$ cat src/rtl/imem_loader_if.sv
// Byte-stream handshake between the boot image source and the loader.
// A byte moves when byte_valid and byte_ready are both high at a rising clock edge.
interface imem_loader_if;
  logic       byte_valid;
  logic [7:0] byte_data;
  logic       byte_ready;

  modport master (
    output byte_valid,
    output byte_data,
    input  byte_ready
  );

  modport slave (
    input  byte_valid,
    input  byte_data,
    output byte_ready
  );
endinterface

$ cat src/rtl/imem_loader.sv
// Boot-time instruction memory loader.
// Receives a framed byte stream: LEN_L, LEN_H, then 4*N payload bytes (LSB first), then CHK.
// CHK is the XOR of all payload bytes.
// Each completed word is written to instruction memory with a single-cycle strobe.
// The CPU is held in reset until a complete, checksum-verified image has been loaded.
module imem_loader #(
  parameter int TAM     = 1024,
  parameter int ADDR_W  = 10,
  parameter int TIMEOUT = 65535
) (
  input  logic              clk,
  input  logic              rst,
  input  logic              start,
  imem_loader_if.slave      bus,
  output logic              im_we,
  output logic [ADDR_W-1:0] im_addr,
  output logic [31:0]       im_wdata,
  output logic              cpu_hold,
  output logic              done,
  output logic              error,
  output logic [15:0]       words_loaded
);

  localparam int CNT_W = $clog2(TIMEOUT + 1);

  typedef enum logic [2:0] {
    ST_IDLE,
    ST_LEN0,
    ST_LEN1,
    ST_DATA,
    ST_CHECK,
    ST_DONE,
    ST_ERR
  } state_t;

  state_t           state;
  state_t           nxt;

  logic [15:0]      len_q;
  logic [7:0]       acc;
  logic [1:0]       byte_idx;
  logic [31:0]      word_sr;
  logic [CNT_W-1:0] idle_cnt;

  logic             xfer;
  logic             active;
  logic             start_sess;
  logic [15:0]      n_req;
  logic             len_bad;
  logic             last_word;
  logic             timeout_hit;

  // Handshake, session and frame-decode qualifiers shared by the FSM and datapath
  always_comb begin
    xfer        = bus.byte_valid & bus.byte_ready;
    active      = (state == ST_LEN0) || (state == ST_LEN1) ||
                  (state == ST_DATA) || (state == ST_CHECK);
    start_sess  = start && ((state == ST_IDLE) || (state == ST_DONE) || (state == ST_ERR));
    n_req       = {bus.byte_data, len_q[7:0]};
    len_bad     = (n_req == 16'd0) || ({16'd0, n_req} > 32'(TAM));
    last_word   = (words_loaded + 16'd1) == len_q;
    timeout_hit = active && !xfer && (idle_cnt == CNT_W'(TIMEOUT - 1));
  end

  // State register
  always_ff @(posedge clk) begin
    if (!rst) begin
      state <= ST_IDLE;
    end else begin
      state <= nxt;
    end
  end

  // Next-state logic; an idle timeout overrides everything while a session is active
  always_comb begin
    nxt = state;
    unique case (state)
      ST_IDLE:  if (start) nxt = ST_LEN0;
      ST_LEN0:  if (xfer) nxt = ST_LEN1;
      ST_LEN1:  if (xfer) nxt = len_bad ? ST_ERR : ST_DATA;
      ST_DATA:  if (xfer && (byte_idx == 2'd3) && last_word) nxt = ST_CHECK;
      ST_CHECK: if (xfer) nxt = (bus.byte_data == acc) ? ST_DONE : ST_ERR;
      ST_DONE:  if (start) nxt = ST_LEN0;
      ST_ERR:   if (start) nxt = ST_LEN0;
      default:  nxt = ST_IDLE;
    endcase
    if (timeout_hit) nxt = ST_ERR;
  end

  // Status outputs registered from the next state so they change on the same edge as the state
  always_ff @(posedge clk) begin
    if (!rst) begin
      bus.byte_ready <= 1'b0;
      done           <= 1'b0;
      error          <= 1'b0;
      cpu_hold       <= 1'b1;
    end else begin
      bus.byte_ready <= (nxt == ST_LEN0) || (nxt == ST_LEN1) ||
                        (nxt == ST_DATA) || (nxt == ST_CHECK);
      done           <= (nxt == ST_DONE);
      error          <= (nxt == ST_ERR);
      cpu_hold       <= (nxt != ST_DONE);
    end
  end

  // Idle-cycle counter: cleared by any transfer and whenever no session is active
  always_ff @(posedge clk) begin
    if (!rst) begin
      idle_cnt <= '0;
    end else if (xfer || !active) begin
      idle_cnt <= '0;
    end else begin
      idle_cnt <= idle_cnt + CNT_W'(1);
    end
  end

  // Frame datapath: length capture, word assembly, checksum and memory write strobe
  always_ff @(posedge clk) begin
    if (!rst) begin
      len_q        <= '0;
      acc          <= '0;
      byte_idx     <= '0;
      word_sr      <= '0;
      words_loaded <= '0;
      im_we        <= 1'b0;
      im_addr      <= '0;
      im_wdata     <= '0;
    end else begin
      im_we <= 1'b0;
      if (start_sess) begin
        words_loaded <= '0;
        acc          <= '0;
        byte_idx     <= '0;
      end
      if (xfer) begin
        unique case (state)
          ST_LEN0: len_q[7:0]  <= bus.byte_data;
          ST_LEN1: len_q[15:8] <= bus.byte_data;
          ST_DATA: begin
            // Shifting in from the top leaves the first byte of each group in lane 0
            word_sr  <= {bus.byte_data, word_sr[31:8]};
            acc      <= acc ^ bus.byte_data;
            byte_idx <= byte_idx + 2'd1;
            if (byte_idx == 2'd3) begin
              im_we        <= 1'b1;
              im_addr      <= words_loaded[ADDR_W-1:0];
              im_wdata     <= {bus.byte_data, word_sr[31:8]};
              words_loaded <= words_loaded + 16'd1;
            end
          end
          default: ;
        endcase
      end
    end
  end

endmodule
$ cat src/flat_wrapper.sv
// flat-port wrapper written by rule: the top's interface ports become plain ports
module imem_loader_flat 
#(
  parameter int TAM     = 1024,
  parameter int ADDR_W  = 10,
  parameter int TIMEOUT = 65535
)
  (clk, rst, start, im_we, im_addr, im_wdata, cpu_hold, done, error, words_loaded, bus_byte_valid, bus_byte_data, bus_byte_ready);
  imem_loader_if bus_i ();
  input  logic clk;
  input  logic rst;
  input  logic start;
  output logic im_we;
  output logic [ADDR_W-1:0] im_addr;
  output logic [31:0] im_wdata;
  output logic cpu_hold;
  output logic done;
  output logic error;
  output logic [15:0] words_loaded;
  input wire logic [$bits(bus_i.byte_valid)-1:0] bus_byte_valid;
  input wire logic [$bits(bus_i.byte_data)-1:0] bus_byte_data;
  output wire logic [$bits(bus_i.byte_ready)-1:0] bus_byte_ready;
  assign bus_i.byte_valid = bus_byte_valid;
  assign bus_i.byte_data = bus_byte_data;
  assign bus_byte_ready = bus_i.byte_ready;
  imem_loader #(.TAM(TAM), .ADDR_W(ADDR_W), .TIMEOUT(TIMEOUT)) u_core (.clk(clk), .rst(rst), .start(start), .bus(bus_i), .im_we(im_we), .im_addr(im_addr), .im_wdata(im_wdata), .cpu_hold(cpu_hold), .done(done), .error(error), .words_loaded(words_loaded));
endmodule
$ cat config.mk
export PLATFORM = ihp-sg13g2
export DESIGN_NAME = imem_loader_flat
export DESIGN_NICKNAME = d
export VERILOG_FILES = /design/src/rtl/imem_loader_if.sv /design/src/rtl/imem_loader.sv /design/src/flat_wrapper.sv
export SDC_FILE = /design/constraint.sdc
export NUM_CORES = 1
export LEC_CHECK = 0
export ABC_AREA = 1
export CORE_ASPECT_RATIO = 1.4
export CORE_MARGIN = 20
export CORE_UTILIZATION = 28
export DETAILED_ROUTE_END_ITERATION = 10
export DONT_BUFFER_PORTS = 1
export GPL_TIMING_DRIVEN = 0
export HOLD_SLACK_MARGIN = 0.06
export SLEW_MARGIN = 0
export SYNTH_ARGS = -nofsm -noshare
export SYNTH_HDL_FRONTEND = slang
export SYNTH_SLANG_ARGS = --single-unit
$ cat constraint.sdc
create_clock -name clk -period 2.4 [get_ports clk]
set_input_delay 0.48 -clock clk [delete_from_list [all_inputs] [get_ports clk]]
set_output_delay 0.48 -clock clk [all_outputs]
set_load 0.03 [all_outputs]
# Word level (Yosys, flattened, before mapping)
# Index checks and enable logic that the tools add are counted.
totals:
  ff_bits: 140
  in_bits: 12
  output_inout_bits: 63
  word_cells: 85
classes:
  addsub: 3
  n_lt_le_gt_ge: 1
  n_eq_ne: 17
  mux: 20
  bitwise: 3
  reduce_logical: 26
op_table:
  columns: ["operator", "count"]
  rows:
  - ["$mux W16", 4]
  - ["$add A16 B1 Y16 const B", 2]
  - ["$mux W8", 3]
  - ["$mux W3", 7]
  - ["$eq A3 B3 Y1 const B", 6]
  - ["$eq A16 B16 Y1", 1]
  - ["$eq A16 B16 Y1 const B", 1]
  - ["$gt A16 B11 Y1 const B", 1]
  - ["$logic_not A16 Y1", 1]
  - ["$pmux W3 S5", 1]
  - ["$eq A3 B2 Y1 const B", 4]
  - ["$logic_or A1 B1 Y1", 10]
  - ["$eq A8 B8 Y1", 1]
  - ["$mux W2", 4]
  - ["$xor A8 B8 Y8", 1]
  - ["$eq A3 B1 Y1 const B", 2]
  - ["$reduce_and A2 Y1", 3]
  - ["$reduce_and A3 Y1", 2]
  - ["$logic_and A1 B1 Y1", 5]
  - ["$logic_not A3 Y1", 1]
  - ["$ne A3 B3 Y1 const B", 1]
  - ["$reduce_or A3 Y1", 1]
  - ["$add A2 B1 Y2 const B", 1]
  - ["$eq A2 B2 Y1 const B", 1]
  - ["other kinds (5)", 6]

# Longest topological paths before layout
# Gate-level depths: netlist (run 1).
depth:
  depth_word: 11
  depth_mapped: 24
  depth_no_buf: 23

# Worst setup path after synthesis (run 1)
# Ideal clock, no wire load.
synth_timing:
  path_kind: "reg-to-reg"
  from: "register u_core.words_loaded[1]"
  to: "register u_core.bus.byte_ready (netlist name)"
  setup_ns: 0.125
  arrival_time_ns: 1.942
  t_required_ns: 2.275
  setup_slack_ns: 0.333
  path_stages_with_launch: 18
  n_path_buf: 1
  synth_period_minus_slack_ns: 2.067
  path_cell_list: "dfrbpq_1 -> buf_8 -> nand3_1 -> nor3_2 -> nand4_1 -> nor3_2 -> nand3_1 -> nor2_1 -> nand2_2 -> nand2_1 -> xnor2_1 -> nor2b_1 -> nand3_1 -> nand2_2 -> nand2_2 -> nor2_2 -> nand2_2 -> a21oi_2"
synth_between:
  elab_chain_len: 10
  word_cells_on_any_way: 13
  classes_between: "add/sub: 1; eq/ne: 5; mux: 3; reduce/logical: 4"
synth_lines:
  columns: ["element", "line_no", "source"]
  rows:
  - ["from (decl)", "imem_loader.sv:21", "output logic [15:0] words_loaded"]
  - ["from (signal assigned)", "imem_loader.sv:148", "words_loaded <= words_loaded + 16'd1;"]
  - ["$add A16 B1 Y16 (*)", "imem_loader.sv:61", "last_word = (words_loaded + 16'd1) == len_q;"]
  - ["$eq A16 B16 Y1 (*)", "imem_loader.sv:61", null]
  - ["$logic_and A1 B1 Y1 (*)", "imem_loader.sv:81", "ST_DATA: if (xfer && (byte_idx == 2'd3) && last_word) nxt = ST_CHECK;"]
  - ["$mux W3 (*)", "imem_loader.sv:81", null]
  - ["$pmux W3 S5 (*)", "imem_loader.sv:77", "unique case (state)"]
  - ["$mux W3 (*)", "imem_loader.sv:87", "if (timeout_hit) nxt = ST_ERR;"]
  - ["$eq A3 B1 Y1 / $eq A3 B2 Y1 (equally long branches)", "imem_loader.sv:98", "bus.byte_ready <= (nxt == ST_LEN0) || (nxt == ST_LEN1) ||"]
  - ["$logic_or A1 B1 Y1 (2 in a row)", "imem_loader.sv:98", null]
  - ["$logic_or A1 B1 Y1 (*)", "imem_loader.sv:99", "(nxt == ST_DATA) || (nxt == ST_CHECK);"]
# Every way passes the cells marked *; elsewhere a longest branch is shown, timed or not.
# A chain may end at the register's enable or synchronous reset.

# Final worst setup path (run 1)
layout_timing:
  from: "register u_core.words_loaded[0]"
  to: "register u_core.bus.byte_ready (netlist name)"
layout_between:
  elab_chain_len: 10
  word_cells_on_any_way: 13
  classes_between: "add/sub: 1; eq/ne: 5; mux: 3; reduce/logical: 4"
layout_lines:
  columns: ["element", "line_no"]
  rows:
  - ["$add A16 B1 Y16 (*)", "imem_loader.sv:61"]
  - ["$eq A16 B16 Y1 (*)", "imem_loader.sv:61"]
  - ["$logic_and A1 B1 Y1 (*)", "imem_loader.sv:81"]
  - ["$mux W3 (*)", "imem_loader.sv:81"]
  - ["$pmux W3 S5 (*)", "imem_loader.sv:77"]
  - ["$mux W3 (*)", "imem_loader.sv:87"]
  - ["$eq A3 B1 Y1 / $eq A3 B2 Y1 (equally long branches)", "imem_loader.sv:98"]
  - ["$logic_or A1 B1 Y1 (2 in a row)", "imem_loader.sv:98"]
  - ["$logic_or A1 B1 Y1 (*)", "imem_loader.sv:99"]
# Marks and branches as above.

==> metrics.txt, run 1 <==
share of cells above drive strength 1=0.0828; first-pass GRT wire length=38800 µm; H-Tree Depth=5; vias in the first global route=5174; unrepaired setup endpoints after global routing=true; most frequent cells in the layout=tiehi (132), dfrbpq_1 (129), inv_1 (99), a21oi_1 (99), o21ai_1 (90); Clock Skew=0.0172 ns; Critical path origin=u_core.words_loaded[0]; Crit Path Category=flip-flop to flip-flop; most common cell after layout, fill and taps aside=tiehi; die width=211 µm; Relative slew margins=0.834; mux cell area share after synthesis=0; via count=5419; Metal2 wire length=15200 µm; Max Buffers Root-to-Sink=3; CP Launch Type=flip-flop; Site Rows=62; core box area=39900 µm²; Cell variety after synth=27; critical path fanouts, max=4; simple-gate share of the synthesized area=0.164; footprint of the multi-input gates=4110 µm²; DIE AREA=58700 µm²; routability cong.=0.477; setup violators final=0; WL Metal4=925 µm; Syn Inst Count=718; root buffer cell=buf_8; Hold Worst Slack=0.242 ns; Worst Path Arrival=2.57 ns; initial antenna violation count=0; Setup Total Neg Slack=0 ns; Layout fillers=2552; post-synthesis compound-gate area fraction=0.162; flop2flop setup slack=0.06 ns; Critical Path End Type=flip-flop; Worst Path Required=2.63 ns; yosys warns=1; fin. max-slew vios=0; Final nets=964; synthesized area=11400 µm²; status=complete, but fails checks; r2r worst-path depth=18; P&R area growth vs syn=25.4%; IO Port Bufs=0; Clock Latency Late Sink=0.37 ns; CTS tree=built; worst vdd ir=0.00882 V; XOR/XNOR Fraction of Synth Area=0.0318; Metal3 WL post-DR=10400 µm; min Tclk post-route=2.34 ns; critical path's most frequent cell=nand3_1; overall power=5.99 mW; Hold-fix buffers, CTS=0; initial core utilization=0.286; DR pass1 iterations=4; Critical R2R Launch=u_core.words_loaded[0]; final cycle utilization of the critical path=0.975; Total Routing Usage GR=0.0600; fin util=0.358; Initial DRC Count=364; end of the critical path=u_core.bus.byte_ready; diode count=0; main combinational cell family by area after synthesis=simple AND/OR/NAND/NOR gates; clock slew seen by the registers of the worst setup and hold paths=0.03 ns; failing checks=max-fanout violations; IO Pins=75; fmax=0.427 GHz; DRT Wirelength=26500 µm; Worst Hold Class=input port to flip-flop; Mapped Avg Cell Area=15.9 µm²; die boundary height=279 µm; Least-Margin Pin Slew=0.417 ns; FF+latch area=6470 µm²; Post-route DRC=0; CTS buffer count=49; Worst path max stage delay=0.24 ns; tap cells=0; reg2reg end=u_core.bus.byte_ready; post-DR wirelength/cell=27.8 µm; Sink Count=132; Via density=5.68; max-fanout violation count=1; CP max stage cell=dfrbpq_2; Leak=1670 nW; post-route ant nets=0; largest net degree at the start of global routing=17; Max-Cap Viols=0; DP HPWL=20400 µm; post-synthesis sequential area ratio=0.567; Final Hold Vio Count=0; PD cells=418 nW/µm²; Cell Chain, Critical Path=buf_8 > nand3_1 > nor3_2 > nand4_1 > nor3_2 > nand3_1 > buf_4 > nor3_2 > buf_2 > nand3_1 > nand3_1 > nand2_1 > nand3_1 > nor2_2 > nor2b_2 > buf_1 > nand2_1 > a21oi_2; grt ovf=0; #FFs+latches synth=132
==> worst max-delay path, delay by kind of cell, from the launching register on <==
kind                   cells  cell delay [ns]
AO/OA/AOI/OAI              1             0.11
flip-flops                 1             0.24
buffers and inverters      4             0.41
AND/OR/NAND/NOR           13             1.44
==> flip-flops by register name, indices dropped and copies added, names as in the netlist, 2 cells and up <==
name / flops
u_core.word_sr: 24
u_core.words_loaded: 16
u_core.acc: 8
u_core.im_wdata: 32
u_core.im_addr: 10
u_core.byte_idx: 2
u_core.state: 3
u_core.len_q: 16
u_core.idle_cnt: 16
==> synth_stat cells <==
library cell / n / share of area
a22oi_1: 10 / 0.0095
nor3_1: 23 / 0.018
xor2_1: 8 / 0.010
nand4_1: 6 / 0.0057
a21o_1: 1 / 0.0011
xnor2_1: 17 / 0.022
o21ai_1: 90 / 0.072
inv_1: 95 / 0.045
and3_1: 3 / 0.0033
nor3_2: 3 / 0.0043
a21oi_2: 1 / 0.0013
nor2b_1: 5 / 0.0040
nor2_1: 52 / 0.033
nand2_1: 76 / 0.048
and2_1: 1 / 0.00080
nor4_1: 7 / 0.0067
buf_8: 2 / 0.0041
nand2_2: 7 / 0.0067
buf_1: 40 / 0.025
tiehi: 1 / 0.00064
dfrbpq_1: 132 / 0.57
and4_1: 1 / 0.0013
a21oi_1: 99 / 0.079
nor2_2: 3 / 0.0029
nand2b_1: 6 / 0.0048
nor2b_2: 1 / 0.0011
nand3_1: 28 / 0.022
==> where the power goes <==
group / switching [mW] / internal [mW]
combinational: 0.122 / 0.0389
clock: 0.832 / 1.98
sequential: 0.0115 / 3.00
total: 0.966 / 5.02
==> metrics by stage <==
| step | area (µm²) | cells | worst slack (ns) |
|---|---|---|---|
| global placement | 12400 | 849 | -0.142 |
| finish | 14300 | 954 | 0.0589 |
| global route | 14300 | 954 | -0.104 |
| detailed placement | 12600 | 884 | -0.183 |
| floorplan | 12400 | 849 | 0.333 |
| CTS | 14200 | 939 | -0.0164 |
==> routing by layer <==
| metal | part of all wire | global-route usage | up-vias |
|---|---|---|---|
| Metal1 | - | - | 2819 |
| Metal2 | 0.57 | 0.166 | 2473 |
| Metal4 | 0.035 | 0.00258 | 2 |
| Metal3 | 0.39 | 0.0821 | 125 |
| Metal5 | 0.00060 | 0 | - |
==> how the worst min path moves through the flow <==
| stage | from | endpoint | slack, ns | depth (start not counted) |
|---|---|---|---|---|
| after global placement | u_core.idle_cnt[0] | u_core.idle_cnt[0] | 0.27 | 1 |
| after global routing | bus_byte_data[4] | u_core.word_sr[28] | 0.22 | 2 |
| after floorplan | u_core.idle_cnt[0] | u_core.idle_cnt[0] | 0.26 | 1 |
| after detailed placement | u_core.idle_cnt[0] | u_core.idle_cnt[0] | 0.27 | 1 |
| final | bus_byte_data[4] | u_core.im_wdata[28] | 0.24 | 2 |
| after CTS | bus_byte_data[4] | u_core.im_wdata[28] | 0.22 | 2 |
==> timing repair <==
| item | CTS | global route |
|---|---|---|
| pin swaps | 0 | 12 |
| setup buffers | 2 | 15 |
| setup endpoints to repair | 27 | 32 |
| resized for setup | 2 | 9 |
==> kinds of logic after synthesis <==
kind of cell | Yosys count
compound gates | 201
xor+xnor | 25
buf+inv | 137
flops | 132
other cells | 1
simple gates | 222
==> cell type report <==
| type | instances | share of cell area |
|---|---|---|
| buffer | 42 | 0.0236 |
| clock buffer | 49 | 0.105 |
| clock inverter | 4 | 0.00152 |
| inverter | 95 | 0.0361 |
| multi-input combinational | 448 | 0.287 |
| sequential | 132 | 0.452 |
| tie | 132 | 0.0670 |
| timing repair buffer | 52 | 0.0271 |
No activity file was read; power rests on OpenSTA's default activity.
==> inputs of run 2 (changes only) <==
--- a/config.mk
+++ b/config.mk
@@ -5,10 +5,9 @@
 export SDC_FILE = /design/constraint.sdc
 export NUM_CORES = 1
 export LEC_CHECK = 0
-export ABC_AREA = 1
 export CORE_ASPECT_RATIO = 1.4
 export CORE_MARGIN = 20
-export CORE_UTILIZATION = 28
+export CORE_UTILIZATION = 30
 export DETAILED_ROUTE_END_ITERATION = 10
 export DONT_BUFFER_PORTS = 1
 export GPL_TIMING_DRIVEN = 0
==> run 2 against run 1 <==
The flow still finishes with violations (max-fanout violations). Utilization is 1.5 points higher. Sequential power hardly changed. Die area up 1.5%. Cell count up 7.4%. Synthesized cell count up 11%. Cell area is 6.6% higher. Clock skew shrank 0.0099 ns.
==> metrics.txt, run 2 <==
r2r worst-path depth=11 (-7); CP max stage cell=dfrbpq_1; IO Pins=75 (unchanged); Mapped Avg Cell Area=15.7 µm² (-1.4%); Cell Chain, Critical Path=buf_2 > buf_1 > and4_1 > buf_2 > buf_1 > nand3_1 > mux2_1 > nand2_1 > nand4_1 > o21ai_1 > a21oi_1; Clock Skew=0.00735 ns (-0.00987 ns); post_cts resized=0 (-2); core box area=40900 µm² (+2.5%); H-Tree Depth=5 (unchanged); Worst Hold Class=flip-flop to flip-flop; Least-Margin Pin Slew=0.464 ns (+0.0472 ns); via count=5970 (+10%); Via density=5.82 (+2.5%); post-route ant nets=0 (unchanged); min Tclk post-route=2.01 ns (-0.334 ns); failing checks=max-fanout violations; Critical R2R Launch=u_core.words_loaded[1]; root buffer cell=buf_8; critical path fanouts, max=8 (+4); DIE AREA=59600 µm² (+1.5%); Worst path max stage delay=0.28 ns (+0.04 ns); Critical path origin=u_core.words_loaded[1]; fin. max-slew vios=0 (unchanged); vias in the first global route=6006 (+16%); post-synthesis sequential area ratio=0.520 (-0.0469); Site Rows=63 (+1.6%); largest reg by FF count=u_core.im_wdata; setup violators final=0 (unchanged); CTS tree=built; Max Buffers Root-to-Sink=3 (unchanged); Sink Count=132 (unchanged); Clock Latency Late Sink=0.37 ns (about the same); CP top delay family=simple AND/OR/NAND/NOR gates; final cycle utilization of the critical path=0.836 (-0.139); grt Metal2 use=0.170 (+0.00484); initial core utilization=0.304 (+0.0182); unrepaired setup endpoints after global routing=false; die boundary height=281 µm (+0.75%); initial antenna violation count=0 (unchanged); most numerous cell in the Yosys netlist=nand2_1; CTS buffer count=49 (unchanged); Worst Path Buf+Inv=4 (unchanged); Syn Inst Count=794 (+11%); tap cells=0 (unchanged); Cell variety after synth=32 (+19%); end of the critical path=u_core.state[1]; DR pass1 iterations=5 (+1); Crit Path Category=flip-flop to flip-flop; GR Util Metal4=0.000585 (-0.00199); post-DR wirelength/cell=26.5 µm (-4.7%); max-fanout violation count=1 (unchanged); Leak=1670 nW (about the same); yosys warns=1 (unchanged); Post-CTS Setup Bufs=0 (-2); Post-route DRC=0 (unchanged); CP Launch Type=flip-flop; leading area contributor after synthesis=dfrbpq_1; reg2reg end=u_core.state[1]; synth cell count leaders=nand2_1 (163), dfrbpq_1 (132), a21oi_1 (116), nor2_1 (66), buf_1 (51); DRT Wirelength=27100 µm (+2.4%); flop2flop setup slack=0.39 ns (+0.33 ns); Initial DRC Count=366 (+0.55%); most common cell after layout, fill and taps aside=nand2_1; IO Port Bufs=0 (unchanged); Hold-fix buffers, CTS=0 (unchanged); largest net degree at the start of global routing=17 (unchanged); GRT Metal3 Usage=0.0873 (+0.00517); Max-Cap Viols=0 (unchanged); #FFs+latches synth=132 (unchanged); grt ovf=0 (unchanged); ys flop type=dfrbpq_1; PD cells=391 nW/µm² (-6.6%); synthesized area=12400 µm² (+9.0%); DP HPWL=21400 µm (+4.6%); status=complete, but fails checks; P&R area growth vs syn=22.7%; Setup Total Neg Slack=0 ns (unchanged); worst vdd ir=0.00461 V (-48%); Final Hold Vio Count=0 (unchanged); gr busiest metal=Metal2; overall power=5.96 mW (-0.41%); share of cells above drive strength 1=0.0712 (-0.0116); routability cong.=0.476 (-0.23%); Worst Path Arrival=2.25 ns (-0.32 ns); die width=212 µm (+0.71%); fmax=0.498 GHz (+17%); Area contributors post-synth=dfrbpq_1 (52%), nand2_1 (9.5%), a21oi_1 (8.5%), nor2_1 (3.9%), buf_1 (3.0%); Critical Path End Type=flip-flop; Relative slew margins=0.815 (-0.0188); diode count=0 (unchanged); Total Routing Usage GR=0.0623 (+0.00238); most frequent cells in the layout=nand2_1 (163), dfrbpq_1 (132), tiehi (132); clock slew seen by the registers of the worst setup and hold paths=0.02 ns (about the same); Worst Path Required=2.64 ns (about the same); Worst path depth=11 (-7); post-synth top area share=0.520 (-0.0469); first-pass GRT wire length=42400 µm (+9.4%); number of flip-flops in the largest register=32 (unchanged); Final nets=1035 (+7.4%); Largest regs=u_core.im_wdata (32), u_core.word_sr (24)
run 2: changes by cell type after synthesis, moves of 8 or more:
| cell | change |
|---|---|
| a21oi_1 | +17 |
| and2_1 | +8 |
| buf_1 | +11 |
| buf_2 | +14 |
| inv_1 | -78 |
| nand2_1 | +87 |
| nand3_1 | -8 |
| nand4_1 | +11 |
| nor2_1 | +14 |
| nor2b_1 | +22 |
| nor3_1 | -12 |
| o21ai_1 | -58 |
| xor2_1 | +8 |
run 2: worst min-delay path by stage:
| stage | from | end | slack, ns | cells after the start |
|---|---|---|---|---|
| 6_report | u_core.byte_idx[1] | u_core.byte_idx[1] | 0.29 | 2 |
| 5_1_grt | u_core.word_sr[14] | u_core.im_wdata[6] | 0.30 | 2 |
| 4_1_cts | u_core.byte_idx[1] | u_core.byte_idx[1] | 0.28 | 2 |
| 3_5_place_dp | u_core.byte_idx[1] | u_core.byte_idx[1] | 0.28 | 2 |
| 3_3_place_gp | u_core.byte_idx[1] | u_core.byte_idx[1] | 0.28 | 2 |
| 2_1_floorplan | u_core.byte_idx[1] | u_core.byte_idx[1] | 0.26 | 2 |
run 2: where the power goes:
group	internal, mW	switching [mW]
Combinational	0.0454	0.121
Sequential	2.99	0.00751
Clock	1.98	0.815
run 2: stage by stage:
stage                     setup WS (ns)  instance area (µm²)   util  cells  hold slack (ns)
after CTS                         0.368                15300  0.373   1025            0.285
after global placement            0.297                13400  0.327    925            0.275
after global routing              0.143                15300  0.373   1025            0.302
after detailed placement          0.206                13700  0.335    972            0.280
final                             0.393                15300  0.373   1025            0.288
after floorplan                   0.651                13400      -    925            0.264
run 2: worst register-to-register path, stage by stage (launching register included):
cell and delay, ns:
dfrbpq_1 0.28, buf_2 0.14, buf_1 0.18, and4_1 0.20
buf_2 0.10, buf_1 0.17, nand3_1 0.21, mux2_1 0.17
nand2_1 0.06, nand4_1 0.13, o21ai_1 0.16, a21oi_1 0.09
run 2: area by class of cell:
cell class	instances	area, µm²
buffer	72	617
sequential	132	6470
clock buffer	49	1500
multi-input combinational	572	5250
fill	2629	25700
inverter	17	92.5
tie	132	958
clock inverter	4	21.8
timing repair buffer	47	341
run 2: logic make-up (layout without fill, tap and decap cells):
group	count (synthesis)	after routing	share of synthesized area
buffers and inverters	89	189	0.0570
XOR/XNOR	37	37	0.0432
AO/OA/AOI/OAI	168	168	0.127
multiplexers	5	5	0.00730
flip-flops	132	132	0.520
AND/OR/NAND/NOR	362	362	0.245
other	1	132	0.000584
run 2: layer usage:
metal / part of all wire / wire length (µm)
Metal2: 0.57 / 15400
Metal3: 0.39 / 10600
Metal4: 0.042 / 1130
Metal5: 0.0011 / 29
==> inputs of run 3 (changes only) <==
==> constraint.sdc (replaced) <==
create_clock -name clk -period 1.6 [get_ports clk]
set_input_delay 0.32 -clock clk [delete_from_list [all_inputs] [get_ports clk]]
set_output_delay 0.32 -clock clk [all_outputs]
set_load 0.03 [all_outputs]
==> run 3 against run 2 <==
Critical path type unchanged. The run ends with max-fanout violations, negative setup slack unresolved. Wire length increased by 4.7%. Critical path depth unchanged. Worst hold slack got worse by 0.13 ns.
==> metrics.txt, run 3 (synthesized netlist as in run 2, its figures left out) <==
min Tclk post-route=1.65 ns (-0.361 ns); final setup margin=-0.0467 ns (-0.439 ns); via count=6225 (+4.3%); flop2flop setup slack=-0.05 ns (-0.44 ns); Initial DRC Count=453 (+24%); Total Routing Usage GR=0.0639 (+0.00154); Critical R2R Launch=u_core.words_loaded[9]; PD cells=561 nW/µm² (+44%); Max Buffers Root-to-Sink=3 (unchanged); Comb power frac=0.031 (+0.003); CTS buffer count=49 (unchanged); Post-route DRC=0 (unchanged); Clock Latency Late Sink=0.38 ns (about the same); Worst path max stage delay=0.24 ns (-0.04 ns); DP HPWL=21400 µm (unchanged); worst hold path depth=2 (unchanged); Hold EP=u_core.words_loaded[1]; H-Tree Depth=5 (unchanged); P_int=7.54 mW (+50%); Hold Startpoint=rst; post-route ant nets=0 (unchanged); setup violators final=2 (+2); tap cells=0 (unchanged); vias in the first global route=6138 (+2.2%); Area after DPL=13700 µm² (unchanged); Sw Pwr=1.43 mW (+51%); core box area=40900 µm² (unchanged); critical path's most frequent cell=nand3_1; die width=212 µm (unchanged); Layout fillers=2606 (-0.87%); Final nets=1081 (+4.4%); Leak=1640 nW (-2.1%); clock share of power=0.467 (-0.002); max-fanout violation count=1 (unchanged); Relative slew margins=0.893 (+0.0787); share of cells above drive strength 1=0.132 (+0.0604); Worst Path Arrival=1.88 ns (-0.37 ns); fin. max-slew vios=0 (unchanged); first-pass GRT wire length=43400 µm (+2.4%); CP Launch Type=flip-flop; final cycle utilization of the critical path=1.03 (+0.193); switching power share of the total=0.159 (+0.000822); Largest regs=u_core.im_wdata (32), u_core.word_sr (24); Max-Cap Viols=0 (unchanged); grt ovf=0 (unchanged); DRT Wirelength=28400 µm (+4.7%); Site Rows=63 (unchanged); DR pass1 iterations=5 (unchanged); routability cong.=0.476 (unchanged); largest net degree at the start of global routing=17 (unchanged); IO Port Bufs=0 (unchanged); status=complete, but fails checks; Clock Skew=0.0198 ns (+0.0124 ns); fmax=0.607 GHz (+22%); Hold-fix buffers, CTS=0 (unchanged); Crit Path Category=flip-flop to flip-flop; P&R area growth vs syn=28.5%; most common cell after layout, fill and taps aside=nand2_1; unrepaired setup endpoints after global routing=true; diode count=0 (unchanged); Least-Margin Pin Slew=0.267 ns (-0.197 ns); CP max stage cell=dfrbpq_2; die boundary height=281 µm (unchanged); CTS tree=built; Hold Worst Slack=0.163 ns (-0.125 ns); critical path fanouts, max=5 (-3); Worst Hold Class=input port to flip-flop; Worst Path Required=1.83 ns (-0.81 ns); clock slew seen by the registers of the worst setup and hold paths=0.02 ns (about the same); most frequent cells in the layout=nand2_1 (160), tiehi (132), dfrbpq_1 (115); IO Pins=75 (unchanged); DIE AREA=59600 µm² (unchanged); initial antenna violation count=0 (unchanged); Cell Chain, Critical Path=buf_8 > buf_16 > nand3_1 > buf_4 > nor4_2 > buf_2 > mux2_1 > nand3_1 > nand4_1 > o21ai_1 > a21oi_1; initial core utilization=0.304 (unchanged); Via density=5.81 (-0.21%); Sink Count=132 (unchanged); largest reg by FF count=u_core.im_wdata; root buffer cell=buf_8; Final Hold Vio Count=0 (unchanged); number of flip-flops in the largest register=32 (unchanged); worst vdd ir=0.00722 V (+57%); post-DR wirelength/cell=26.5 µm (+0.16%); failing checks=max-fanout violations, negative setup slack; r2r worst-path depth=11 (unchanged); power share of the sequential group=0.502 (about the same); Final Instance Area=16000 µm² (+4.8%); Critical Path End Type=flip-flop; reg2reg end=u_core.state[1]; fin util=0.391 (+0.0178)
-- run 3: cell types whose count changed in the layout (fill, tap and decap cells not counted), moves of 3 or more --
cell | before | now
dfrbpq_1 | 132 | 115
dfrbpq_2 | 0 | 17
buf_1 | 98 | 113
buf_2 | 14 | 29
buf_8 | 35 | 43
buf_4 | 5 | 12
nor2_1 | 66 | 61
nor2_2 | 1 | 6
nor4_1 | 8 | 3
nor4_2 | 2 | 7
nand2_1 | 163 | 160
nand2_2 | 0 | 3
-- run 3: how the worst max path moves through the flow --
stage                            from                 endpoint  slack (ns)  depth (start not counted)
6_report       u_core.words_loaded[9]          u_core.state[1]       -0.05                         11
5_1_grt        u_core.words_loaded[9]          u_core.state[1]       -0.19                         11
4_1_cts        u_core.words_loaded[3]          u_core.state[0]       -0.02                         10
3_5_place_dp                      rst  u_core.words_loaded[12]       -0.43                          8
3_3_place_gp         bus_byte_data[0]    u_core.bus.byte_ready       -0.34                          8
2_1_floorplan  u_core.words_loaded[3]          u_core.state[0]        0.01                          9
-- run 3: power by group through the flow --
| stage | logic (mW) | clock network [mW] | registers (mW) |
|---|---|---|---|
| 3_5_place_dp | 0.245 | 0 | 4.54 |
| 6_report | 0.278 | 4.19 | 4.50 |
| 5_1_grt | 0.311 | 4.39 | 4.50 |
| 3_3_place_gp | 0.227 | 0 | 4.54 |
| 4_1_cts | 0.254 | 4.22 | 4.50 |
| 2_1_floorplan | 0.168 | 0 | 4.53 |
-- run 3: layer usage --
| layer | global-route usage | vias up | part of all wire | wire length (µm) |
|---|---|---|---|---|
| Metal1 | - | 3192 | - | - |
| Metal2 | 0.177 | 2871 | 0.58 | 16500 |
| Metal3 | 0.0870 | 162 | 0.39 | 11000 |
| Metal4 | 0.00110 | 0 | 0.030 | 858 |
| Metal5 | 0 | - | 0 | 0 |
-- run 3: area by class of cell --
| type | instances | area [µm²] | share of cell area |
|---|---|---|---|
| plain buffers | 70 | 675 | 0.0422 |
| multi-input cells | 572 | 5370 | 0.336 |
| repair buffers | 95 | 864 | 0.0540 |
| inverters | 17 | 94.3 | 0.00590 |
| clock buffers | 49 | 1500 | 0.0941 |
| clock inverters | 4 | 21.8 | 0.00136 |
| tie cells | 132 | 958 | 0.0599 |
| flip-flops and latches | 132 | 6500 | 0.407 |
-- run 3: what timing repair did --
action,4_1_cts,5_1_grt
gates resized for setup,53,35
pin swaps,16,27
setup buffers,30,22
endpoints found under the setup margin,98,75
-- run 3: critical path, delay by kind of cell, from the launching register on --
| family | cells | cell delay, ns |
|---|---|---|
| multiplexers | 1 | 0.17 |
| AND/OR/NAND/NOR | 4 | 0.43 |
| buffers and inverters | 4 | 0.42 |
| AO/OA/AOI/OAI | 2 | 0.25 |
| flip-flops | 1 | 0.24 |
-- run 3: stage by stage --
step	setup TNS, ns	instances	worst slack [ns]	power (mW)
CTS	-0.0336	1054	-0.0197	8.98
floorplan	0	925	0.00999	4.70
detailed placement	-28.74	972	-0.434	4.78
global placement	-4.18	925	-0.343	4.76
global route	-0.555	1071	-0.191	9.21
finish	-0.0873	1071	-0.0467	8.97
